**src/rtl/plic_src_conditioner.sv**
```systemverilog
// -----------------------------------------------------------------------------
// plic_src_conditioner
//
// Conditions each raw interrupt line before it reaches the PLIC gateways. Every
// line is handled independently:
//   1. polarity is normalised so an active input becomes 1,
//   2. the line is synchronised into the PCLK domain,
//   3. a new level is accepted only after it has been stable for FILTER_CYCLES
//      consecutive cycles, unless the line is bypassed,
//   4. a one-cycle pulse marks each accepted 0->1 transition,
//   5. a sticky flag records every excursion that the filter rejected.
//
// Parameters
//   SOURCES        number of interrupt lines (match the PLIC)
//   SYNC_STAGES    synchronizer depth, >= 2
//   FILTER_BITS    width of each filter counter
//   FILTER_CYCLES  stable cycles needed to accept a level, 1 .. 2^FILTER_BITS-1
//   POLARITY       per-line active level, 1 = active-high, 0 = active-low
//
// Ports
//   PCLK        system clock
//   PRESETn     asynchronous active-low reset
//   src_async   raw interrupt lines, asynchronous to PCLK
//   bypass      per-line filter bypass, quasi-static
//   glitch_clr  per-line clear of the glitch flag, sampled every cycle
//   src         conditioned active-high level to the PLIC
//   src_rise    one-cycle pulse, high in the cycle after src rises
//   glitch      sticky flag, a pulse on this line was rejected
// -----------------------------------------------------------------------------
module plic_src_conditioner #(
  parameter int unsigned         SOURCES       = 5,
  parameter int unsigned         SYNC_STAGES   = 2,
  parameter int unsigned         FILTER_BITS   = 4,
  parameter int unsigned         FILTER_CYCLES = 4,
  parameter logic [SOURCES-1:0]  POLARITY      = {SOURCES{1'b1}}
) (
  input  logic               PCLK,
  input  logic               PRESETn,
  input  logic [SOURCES-1:0] src_async,
  input  logic [SOURCES-1:0] bypass,
  input  logic [SOURCES-1:0] glitch_clr,
  output logic [SOURCES-1:0] src,
  output logic [SOURCES-1:0] src_rise,
  output logic [SOURCES-1:0] glitch
);

  // Comparing against FILTER_CYCLES-1 is the same test as cnt+1 == FILTER_CYCLES
  // but stays inside FILTER_BITS, so no wider arithmetic is needed.
  localparam logic [FILTER_BITS-1:0] CNT_LAST = FILTER_BITS'(FILTER_CYCLES - 1);

  typedef struct packed {
    logic                   s;
    logic [FILTER_BITS-1:0] cnt;
    logic                   glitch_set;
  } filt_t;

  // Next state of one line's filter. A counter that is non-zero when the input
  // falls back to the stable level means an excursion was cut short: that is
  // the glitch condition. Bypass always follows the input and discards any
  // partial count without flagging it.
  function automatic filt_t filt_step(
    input logic                   v,
    input logic                   s,
    input logic                   byp,
    input logic [FILTER_BITS-1:0] cnt
  );
    filt_t r;
    r.s          = s;
    r.cnt        = '0;
    r.glitch_set = 1'b0;
    if (byp) begin
      r.s = v;
    end else if (v == s) begin
      r.glitch_set = (cnt != '0);
    end else if (cnt == CNT_LAST) begin
      r.s = v;
    end else begin
      r.cnt = cnt + 1'b1;
    end
    return r;
  endfunction

  // Polarity is folded in ahead of the synchronizer so everything downstream
  // works on active-high values.
  logic [SOURCES-1:0] x_act;
  assign x_act = src_async ^ ~POLARITY;

  genvar gi;
  generate
    for (gi = 0; gi < SOURCES; gi++) begin : g_line
      logic [SYNC_STAGES-1:0] sync_p;
      logic                   v;
      logic                   s_q;
      logic [FILTER_BITS-1:0] cnt_q;
      logic                   rise_q;
      logic                   glitch_q;
      filt_t                  nxt;

      // ---- stage: synchronizer chain, bit 0 is the metastable capture flop
      always_ff @(posedge PCLK or negedge PRESETn) begin
        if (!PRESETn) begin
          sync_p <= '0;
        end else begin
          sync_p <= {sync_p[SYNC_STAGES-2:0], x_act[gi]};
        end
      end

      assign v = sync_p[SYNC_STAGES-1];

      always_comb begin
        nxt = filt_step(v, s_q, bypass[gi], cnt_q);
      end

      // ---- stage: filter, edge detect and sticky glitch flag
      always_ff @(posedge PCLK or negedge PRESETn) begin
        if (!PRESETn) begin
          s_q      <= 1'b0;
          cnt_q    <= '0;
          rise_q   <= 1'b0;
          glitch_q <= 1'b0;
        end else begin
          s_q      <= nxt.s;
          cnt_q    <= nxt.cnt;
          // Registered with s so the pulse covers the first cycle src is high.
          rise_q   <= nxt.s & ~s_q;
          // A set on the same edge as a clear wins.
          glitch_q <= nxt.glitch_set | (glitch_q & ~glitch_clr[gi]);
        end
      end

      assign src[gi]      = s_q;
      assign src_rise[gi] = rise_q;
      assign glitch[gi]   = glitch_q;
    end
  endgenerate

endmodule

```
**config.mk**
```make
export PLATFORM = asap7
export DESIGN_NAME = plic_src_conditioner
export DESIGN_NICKNAME = d
export VERILOG_FILES = /design/src/rtl/plic_src_conditioner.sv
export SDC_FILE = /design/constraint.sdc
export NUM_CORES = 1
export LEC_CHECK = 0
export BUFFER_PORTS_ARGS = -buffer_cell BUFx2_ASAP7_75t_R
export CORE_ASPECT_RATIO = 1.1
export CORE_MARGIN = 0.5
export CORE_UTILIZATION = 52
export CORNER = BC
export DETAILED_ROUTE_END_ITERATION = 10
export PLACE_DENSITY = 0.77
export SYNTH_ARGS = -nofsm -noshare
export SYNTH_HDL_FRONTEND = slang
export SYNTH_SLANG_ARGS = --single-unit
```
**constraint.sdc**
```tcl
# times in ps, capacitances in fF
create_clock -name PCLK -period 130 [get_ports PCLK]
set_clock_uncertainty 5 [all_clocks]
set_input_delay 19.5 -clock PCLK [delete_from_list [all_inputs] [get_ports PCLK]]
set_output_delay 19.5 -clock PCLK [all_outputs]
set_load 2 [all_outputs]
```
==> results of run 1 <==
-- kinds of logic (layout without fill, tap and decap cells) --
| kind of cell | Yosys count | in the layout | synth area share [%] |
|---|---|---|---|
| simple gates | 60 | 60 | 19.8 |
| flops | 45 | 45 | 53.8 |
| buf+inv | 50 | 145 | 8.28 |
| other cells | 1 | 45 | 0.138 |
| compound gates | 25 | 25 | 9.89 |
| xor+xnor | 15 | 15 | 8.05 |
-- where the power goes --
group	internal [mW]	leakage (nW)	switching, mW
Combinational	0.151	16.5	0.117
Sequential	0.390	4.89	0.0295
Clock	0.104	0.446	0.157
-- critical path, stage by stage (launching register included) --
cell         delay (ps)
DFFASRHQNx1          47
BUFx3                18
INVx2                 6
BUFx3                13
-- routing by layer --
metal  part of all wire (%)  wire length, um
M7                        0                0
M6                        0                0
M5                      3.0               15
M4                      5.7               29
M3                       57              289
M2                       34              172
-- state kept, by name, indices dropped and copies added (netlist names) --
signal,flops
g_line.rise_q,5
g_line.glitch_q,5
g_line.cnt_q,20
g_line.s_q,5
g_line.sync_p,10
-- stage by stage --
| stage | area (um2) | power (mW) |
|---|---|---|
| finish | 43.4 | 0.950 |
| global route | 43.4 | 0.979 |
| CTS | 42.5 | 0.933 |
| detailed placement | 38.0 | 0.623 |
| global placement | 38.0 | 0.621 |
| floorplan | 33.6 | 0.573 |
-- cells in the mapped netlist --
library cell  number  area (um2)
DFFASRHQNx1       45        17.1
INVx1             35        1.53
BUFx2             15        1.09
NOR2x1            15        1.31
AND2x2            10       0.875
AND2x4            10        1.46
XNOR2x1           10        1.75
AND3x1             5       0.437
AND3x2             5       0.510
AND4x1             5       0.510
AO21x1             5       0.437
AO22x2             5       0.729
AOI211x1           5       0.875
AOI21x1            5       0.583
NOR2x2             5       0.729
OA21x2             5       0.510
OR3x1              5       0.437
XOR2x2             5       0.802
TIEHIx1            1      0.0437
-- cells in the final DEF, fill, tap and decap left out, types with 5 or more instances in the layout --
cell type | Yosys | final
AND4x1 | 5 | 5
NOR2x2 | 5 | 5
BUFx3 | 0 | 53
OR3x1 | 5 | 5
XOR2x2 | 5 | 5
DFFASRHQNx1 | 45 | 45
AND2x4 | 10 | 10
AOI21x1 | 5 | 5
BUFx2 | 15 | 54
AO22x2 | 5 | 5
AOI211x1 | 5 | 5
AND3x2 | 5 | 5
XNOR2x1 | 10 | 10
AND2x2 | 10 | 10
AND3x1 | 5 | 5
INVx1 | 35 | 32
AO21x1 | 5 | 5
NOR2x1 | 15 | 15
TIEHIx1 | 1 | 45
OA21x2 | 5 | 5
-- what timing repair did --
| item | in CTS | in global routing |
|---|---|---|
| hold buffers | 31 | 2 |
| pin swaps | 4 | 13 |
| setup endpoints to repair | 26 | 41 |
| resized for setup | 15 | 5 |
| endpoints found under the hold margin | 28 | 2 |
| setup buffers | 17 | 8 |
-- layout make-up --
cell class | count | share of cell area, %
sequential | 45 | 39.3
multi-input combinational | 100 | 27.5
timing repair buffer | 104 | 19.6
tie | 45 | 4.53
tap | 60 | 4.03
inverter | 35 | 3.66
clock buffer | 6 | 1.38
-- path summary, 6_finish.rpt --
path                                  endpoint  slack, ps                start  cells after the start
min                         g_line[4].glitch_q        0.8        glitch_clr[4]                      4
min reg2reg                g_line[1].sync_p[1]         26  g_line[1].sync_p[0]                      1
min in group asynchronous        g_line[3].s_q          4              PRESETn                      4
max reg2reg                 g_line[0].cnt_q[2]         -7        g_line[0].s_q                      4
max                                     src[3]        -17        g_line[3].s_q                      3
max in group asynchronous   g_line[1].cnt_q[2]         92              PRESETn                      4
==> qor.csv, run 1 <==
stage,metric,value,unit
outcome,violations,setup timing,
placement,pre_cts_ws,-0.215,ps
power_and_ir_drop,peakVddDrop,7510,uV
final_layout,final_layout_size_suffix_gt1_share,47.2,%
route,first_pass_iters,3,
clocking,path_clk_slew,28,ps
final_layout,fillers,308,
timing,max_freq,6780,MHz
min_path,hold_class,input port to flip-flop,
placement,io_buffers,31,
worst_setup_path,crit_arrival,123,ps
global_routing,overflow,0,
final_layout,nets,353,
route,drt_first_iter_violations,42,
floorplan,core_area,59.9,um2
worst_setup_path,worst-setup-path-type,flip-flop to primary output,
timing,post-route-period-util,113,%
route,drc,0,
global_routing,use_m4,2.33,%
floorplan,die_h,9.19,um
timing,min_period,147,ps
global_routing,grt_util_all_layers,8.75,%
timing,slew_violations,0,
final_layout,fin_cells,395,
worst_setup_path,critPathLaunchType,flip-flop,
route,drtAntennaViolNets,0,
floorplan,die-area,77.5,um2
logic_synthesis,synth_cell_types,19,
power_and_ir_drop,leakagePower,21.8,nW
timing,finalSetupViolations,32,
final_layout,area_growth,37.0,%
timing,fin_ws,-17.4,ps
clocking,ctsHtreeMaxLevel,2,
timing,hold_slack,0.759,ps
route,vias,2070,
global_routing,grt_max_degree,20,
timing,max_slew_margin,86.3,%
timing,tightestPinTransition,43.9,ps
global_routing,gr-usage-m2,18.0,%
logic_synthesis,ys_warn_count,1,
placement,dp_hpwl,342,um
floorplan,io_pins,32,
run,cap_viol_max_count,0,
placement,dp.cells,332,
clocking,clock_sinks,45,
final_layout,multiInputGateArea,12.0,um2
route,drt-total-wl,507,um
floorplan,die_x,8.44,um
global_routing,grt_pass1_vias,2106,
timing,final.setup.tns,-150,ps
clocking,clk_latency,40,ps
clocking,clk_path_buf_depth,2,
worst_setup_path,cp.required,106,ps
final_layout,diodes,0,
clocking,cts-buffers-inserted,5,
outcome,status,"complete, but fails checks",
global_routing,top_usage_layer,M3,
timing,grt_setup_unrepaired,yes,
floorplan,fp-row-count,30,
logic_synthesis,synth-seq-cells,45,
worst_setup_path,cp_max_fo,2,
route,via_per_inst,5.24,
placement,gp_congestion,0.516,
logic_synthesis,yosysSeqAreaShare,53.8,%
floorplan,initial_core_util,52.9,%
final_layout,seq_area,17.1,um2
route,wire_per_inst,1.28,um
logic_synthesis,netlist_area,31.7,um2
final_layout,final_core_util,72.5,%
worst_setup_path,end_kind,primary output,
logic_synthesis,syn_inst,196,
power_and_ir_drop,p_per_area,21900,nW/um2
logic_synthesis,syn_area_per_cell,0.162,um2
clocking,cts_tree,done,
clocking,root_buffer,BUFx2,
global_routing,grtUsagem3,19.5,%
global_routing,grt_pass1_wl,861,um
timing,hold_violations,0,
Power figures use the tool's default switching activity.
==> inputs of run 2 (changes only) <==
--- a/config.mk
+++ b/config.mk
@@ -8,10 +8,11 @@
 export BUFFER_PORTS_ARGS = -buffer_cell BUFx2_ASAP7_75t_R
 export CORE_ASPECT_RATIO = 1.1
 export CORE_MARGIN = 0.5
-export CORE_UTILIZATION = 52
+export CORE_UTILIZATION = 54
 export CORNER = BC
+export CTS_BUF_LIST = BUFx4_ASAP7_75t_R
 export DETAILED_ROUTE_END_ITERATION = 10
-export PLACE_DENSITY = 0.77
+export PLACE_DENSITY = 0.8
 export SYNTH_ARGS = -nofsm -noshare
 export SYNTH_HDL_FRONTEND = slang
 export SYNTH_SLANG_ARGS = --single-unit
==> qor.csv, run 2 (synthesis results as in run 1) <==
stage,metric,value,unit
outcome,status,"complete, but fails checks",
outcome,violations,setup timing,
min_path,hold_class,input port to flip-flop,
clocking,ctsHtreeMaxLevel,2,
worst_setup_path,cpMaxStageDelayCell,DFFASRHQNx1,
worst_setup_path,critPathLaunchType,flip-flop,
power_and_ir_drop,peakVddDrop,6600,uV
power_and_ir_drop,finalPower,979,uW
route,wl_m3,287,um
route,wl_m2,170,um
floorplan,io_pins,32,
final_layout,area_growth,37.3,%
placement,gp_congestion,0.509,
timing,hold_violations,0,
floorplan,die_h,9.03,um
floorplan,die-area,75.0,um2
worst_setup_path,end_kind,primary output,
final_layout,largest_register,g_line.cnt_q,
timing,finalSetupViolations,37,
timing,tightestPinTransition,56.1,ps
clocking,cts-buffers-inserted,5,
power_and_ir_drop,leakagePower,21.7,nW
floorplan,fp-row-count,29,
global_routing,grt_max_degree,46,
timing,min_period,151,ps
route,drt_first_iter_violations,32,
worst_setup_path,crit_arrival,126,ps
final_layout,largest_reg_flops,20,
route,drt-total-wl,506,um
route,wire_per_inst,1.28,um
worst_setup_path,cpMostUsedCell,BUFx3,
worst_setup_path,cp_max_fo,2,
power_and_ir_drop,p_per_area,22500,nW/um2
worst_setup_path,critPathBufInv,3,
worst_setup_path,cp.required,106,ps
clocking,clock_sinks,45,
placement,dp.cells,328,
worst_setup_path,cpPeakStageDelay,45,ps
floorplan,core_area,56.7,um2
timing,post-route-period-util,116,%
floorplan,initial_core_util,55.9,%
final_layout,final_cell_mix,"BUFx2 (53), BUFx3 (51), DFFASRHQNx1 (45), TIEHIx1 (45), INVx1 (32)",
final_layout,reg_top3,"g_line.cnt_q (20), g_line.sync_p (10)",
worst_setup_path,cp_top_family,flip-flops,
timing,max_freq,6630,MHz
worst_setup_path,crit_chain,BUFx3 > INVx2 > BUFx3,
placement,dp_hpwl,318,um
clocking,cts_tree,done,
run,cap_viol_max_count,0,
global_routing,grt_pass1_wl,830,um
route,first_pass_iters,3,
clocking,root_buffer,BUFx4,
route,drtAntennaViolNets,0,
clocking,path_clk_slew,23,ps
timing,slew_violations,0,
final_layout,nets,354,
timing,grt_setup_unrepaired,yes,
final_layout,fillers,264,
clocking,clk_path_buf_depth,2,
timing,max_slew_margin,82.5,%
timing,fin_ws,-20.8,ps
route,via_per_inst,5.16,
route,vias,2045,
timing,hold_slack,2.87,ps
route,drc,0,
placement,pre_cts_ws,-0.758,ps
clocking,clk_latency,44,ps
final_layout,diodes,0,
final_layout,fin_cells,396,
final_layout,final_layout_size_suffix_gt1_share,47.6,%
floorplan,die_x,8.30,um
global_routing,grt_pass1_vias,2017,
placement,io_buffers,31,
final_layout,layout_commonest_cell,BUFx2,
global_routing,grt_util_all_layers,8.89,%
route,m4WireLength,33,um
timing,final.setup.tns,-187,ps
worst_setup_path,worst-setup-path-type,flip-flop to primary output,
global_routing,overflow,0,
-- run 2: changes by cell type in the layout (fill, tap and decap cells not counted), sizes merged --
| cell | before | now |
|---|---|---|
| INV | 35 | 38 |
-- run 2: per-layer routing --
layer | GRT usage (%) | up-vias | share of wire, %
M7 | 0 | - | 0
M6 | 0 | 0 | 0
M5 | 2.97 | 0 | 2.8
M4 | 2.31 | 18 | 6.5
M3 | 20.3 | 95 | 57
M2 | 17.6 | 1114 | 34
M1 | - | 818 | -
-- run 2: timing repair --
item / CTS / global route
pin swaps: 6 / 9
gates resized for setup: 18 / 0
hold endpoints to repair: 63 / 0
setup buffers: 16 / 8
setup endpoints to repair: 26 / 42
hold buffers: 37 / 0
-- run 2: power by group --
part | total [mW] | switching [mW] | internal (mW)
logic | 0.266 | 0.117 | 0.150
registers | 0.421 | 0.0305 | 0.391
clock network | 0.291 | 0.183 | 0.108
-- run 2: worst register-to-register path: cells and delay by family (launching register included) --
| family | cells | stage delay (ps) |
|---|---|---|
| and+or+nand+nor | 1 | 17 |
| buffers and inverters | 1 | 19 |
| DFF | 1 | 48 |
| xor gates and xnor gates | 1 | 17 |
| AOI/OAI and AO/OA | 1 | 19 |
-- run 2: layout make-up --
class                           count  area [um2]  share of cell area [%]
Sequential cell                    45        17.1                    39.2
Multi-Input combinational cell    100        12.0                    27.5
Timing Repair Buffer              105        8.47                    19.5
Tie cell                           45        1.97                    4.53
Tap cell                           58        1.69                    3.89
Inverter                           35        1.57                    3.62
Clock buffer                        5       0.510                    1.17
Clock inverter                      3       0.262                   0.603
-- run 2: path summary, 6_finish.rpt --
kind / end / slack (ps) / cells past startpoint / startpoint
hold reg to reg: g_line[3].sync_p[1] / 23 / 1 / g_line[3].sync_p[0]
setup reg to reg: g_line[0].cnt_q[2] / -9 / 4 / g_line[0].s_q
setup / recovery: src[3] / -21 / 3 / g_line[3].s_q
hold / removal: g_line[0].s_q / 3 / 4 / bypass[0]
min in group asynchronous: g_line[0].glitch_q / 6 / 4 / PRESETn
max in group asynchronous: g_line[3].cnt_q[1] / 96 / 4 / PRESETn
-- run 2: per-stage QoR --
| step | area, um2 | utilization [%] |
|---|---|---|
| final | 43.5 | 76.8 |
| after global routing | 43.5 | 76.8 |
| after CTS | 42.9 | 75.7 |
| after detailed placement | 37.7 | 66.6 |
| after floorplan | 33.6 | - |
| after global placement | 37.7 | 66.6 |
==> inputs of run 3 (changes only) <==
==> config.mk (replaced) <==
export PLATFORM = asap7
export DESIGN_NAME = plic_src_conditioner
export DESIGN_NICKNAME = d
export VERILOG_FILES = /design/src/rtl/plic_src_conditioner.sv
export SDC_FILE = /design/constraint.sdc
export NUM_CORES = 1
export LEC_CHECK = 0
export CORE_ASPECT_RATIO = 1.1
export CORE_MARGIN = 0.5
export CORE_UTILIZATION = 58
export CORNER = BC
export CTS_BUF_LIST = BUFx4_ASAP7_75t_R
export DETAILED_ROUTE_END_ITERATION = 10
export DONT_BUFFER_PORTS = 1
export PLACE_DENSITY = 0.79
export SETUP_SLACK_MARGIN = 2.0
export SYNTH_ARGS = -nofsm -noshare
export SYNTH_HDL_FRONTEND = slang
export SYNTH_SLANG_ARGS = --single-unit
==> qor.csv, run 3 (synthesis results as in run 1) <==
stage,metric,value,unit
outcome,status,"complete, but fails checks",
outcome,violations,setup timing,
power_and_ir_drop,pwr-share-seq,46.2,%
route,vias,1910,
power_and_ir_drop,power.share.clock,31.3,%
route,first_pass_iters,2,
clocking,cts_tree,done,
global_routing,grt_util_all_layers,8.70,%
min_path,whs_path_depth,4,
power_and_ir_drop,swShare,34.1,%
timing,finalSetupViolations,26,
power_and_ir_drop,p_comb_share,22.5,%
final_layout,multiInputGateArea,12.0,um2
power_and_ir_drop,leakagePower,19.4,nW
route,drc,0,
final_layout,diodes,0,
clocking,cts-buffers-inserted,5,
clocking,clk_path_buf_depth,2,
worst_setup_path,reg2regPathDepth,4,
final_layout,seq_area,17.1,um2
worst_setup_path,reg2reg_from,g_line[4].s_q,
clocking,clock_sinks,45,
timing,hold_violations,0,
global_routing,grt_pass1_vias,1889,
run,cap_viol_max_count,0,
worst_setup_path,end_kind,flip-flop,
global_routing,grt_max_degree,46,
worst_setup_path,cp.required,155,ps
final_layout,area_growth,28.1,%
timing,max_freq,7220,MHz
floorplan,die_h,8.75,um
final_layout,largest_reg_flops,20,
route,via_per_inst,5.28,
route,drt-total-wl,448,um
final_layout,final_layout_size_suffix_gt1_share,42.5,%
worst_setup_path,cpPeakStageDelay,50,ps
floorplan,fp-row-count,28,
floorplan,die-area,70.4,um2
final_layout,final_cell_mix,"BUFx2 (52), DFFASRHQNx1 (45), TIEHIx1 (45)",
placement,gp_congestion,0.510,
worst_setup_path,crit_arrival,164,ps
timing,tightestPinTransition,148,ps
placement,io_buffers,0,
power_and_ir_drop,peakVddDrop,5700,uV
final_layout,largest_register,g_line.cnt_q,
floorplan,die_x,8.05,um
global_routing,overflow,0,
route,drt_first_iter_violations,37,
route,wire_per_inst,1.24,um
global_routing,grt_pass1_wl,778,um
final_layout,nets,322,
placement,dp_hpwl,292,um
timing,fin_ws,-8.47,ps
route,drtAntennaViolNets,0,
final_layout,reg_top3,"g_line.cnt_q (20), g_line.sync_p (10)",
worst_setup_path,crit_chain,BUFx3 > XNOR2x1 > NOR2x1 > AND2x2,
worst_setup_path,cp_max_fo,4,
floorplan,io_pins,32,
timing,post-route-period-util,107,%
min_path,min-delay-start,bypass[2],
clocking,clk_latency,44,ps
power_and_ir_drop,p_int,602,uW
floorplan,initial_core_util,60.2,%
min_path,hold_class,input port to flip-flop,
placement,dp.cells,291,
timing,grt_setup_unrepaired,yes,
power_and_ir_drop,switchingPower,312,uW
final_layout,fillers,269,
clocking,ctsHtreeMaxLevel,2,
worst_setup_path,cpMaxStageDelayCell,DFFASRHQNx1,
timing,max_slew_margin,53.8,%
worst_setup_path,critPathLaunchType,flip-flop,
final_layout,fin_cells,362,
worst_setup_path,worst-setup-path-type,flip-flop to flip-flop,
final_layout,layout_commonest_cell,BUFx2,
clocking,root_buffer,BUFx4,
floorplan,core_area,52.7,um2
clocking,path_clk_slew,23,ps
timing,slew_violations,0,
timing,min_period,138,ps
power_and_ir_drop,p_per_area,22500,nW/um2
worst_setup_path,cp-startpoint,g_line[4].s_q,
timing,hold_slack,1.93,ps
## run 3: final cells by class
type,instances,area share (%)
clock buffer,5,1.26
clock inverter,3,0.611
inverter,35,3.92
multi-input combinational,100,29.5
sequential,45,42.0
tap,56,4.02
tie,45,4.85
timing repair buffer,73,13.9
## run 3: metrics by stage
step | setup slack [ps] | area [um2] | utilization [%] | power (mW) | TNS [ps]
6_report | -8.47 | 40.6 | 77.1 | 0.914 | -122
5_1_grt | -11.4 | 40.6 | 77.1 | 0.945 | -211
4_1_cts | -8.17 | 40.3 | 76.6 | 0.915 | -76.4
3_5_place_dp | -3.00 | 35.0 | 66.5 | 0.573 | -3.00
3_3_place_gp | -1.88 | 35.0 | 66.5 | 0.570 | -1.88
2_1_floorplan | 3.63 | 33.6 | - | 0.573 | 0
## run 3: power groups by stage
stage / Sequential (mW) / Combinational, mW / Clock (mW)
floorplan: 0.435 / 0.138 / 0
global placement: 0.436 / 0.135 / 0
detailed placement: 0.437 / 0.136 / 0
CTS: 0.423 / 0.200 / 0.292
global route: 0.425 / 0.216 / 0.305
finish: 0.422 / 0.206 / 0.286
## run 3: per-layer routing
| layer | vias up | wire length (um) | part of all wire (%) | global-route usage (%) |
|---|---|---|---|---|
| M5 | 0 | 18 | 4.0 | 3.50 |
| M3 | 78 | 246 | 55 | 19.1 |
| M1 | 753 | - | - | - |
| M7 | - | 0 | 0 | 0 |
| M6 | 0 | 0 | 0 | 0 |
| M4 | 25 | 28 | 6.3 | 2.96 |
| M2 | 1054 | 154 | 34 | 17.0 |
## run 3: repair_timing
item,4_1_cts,5_1_grt
setup buffers,9,2
gates resized for setup,2,2
hold endpoints to repair,85,1
pin swaps,7,11
setup endpoints to repair,23,34
hold buffers,51,1
cloned,0,0
## run 3: path summary, 6_finish.rpt
check / end / slack, ps
max: g_line[4].cnt_q[0] / -8
min: g_line[2].s_q / 2
max reg2reg: g_line[4].cnt_q[0] / -8
min reg2reg: g_line[4].sync_p[1] / 22
max in group asynchronous: g_line[3].cnt_q[1] / 83
min in group asynchronous: g_line[0].cnt_q[3] / 6
## run 3: worst max-delay path: cells and delay by family, from the launching register on
kind,cells,cell delay [ps]
simple gates,2,34
buf+inv,1,18
flops,1,50
xor+xnor,1,16
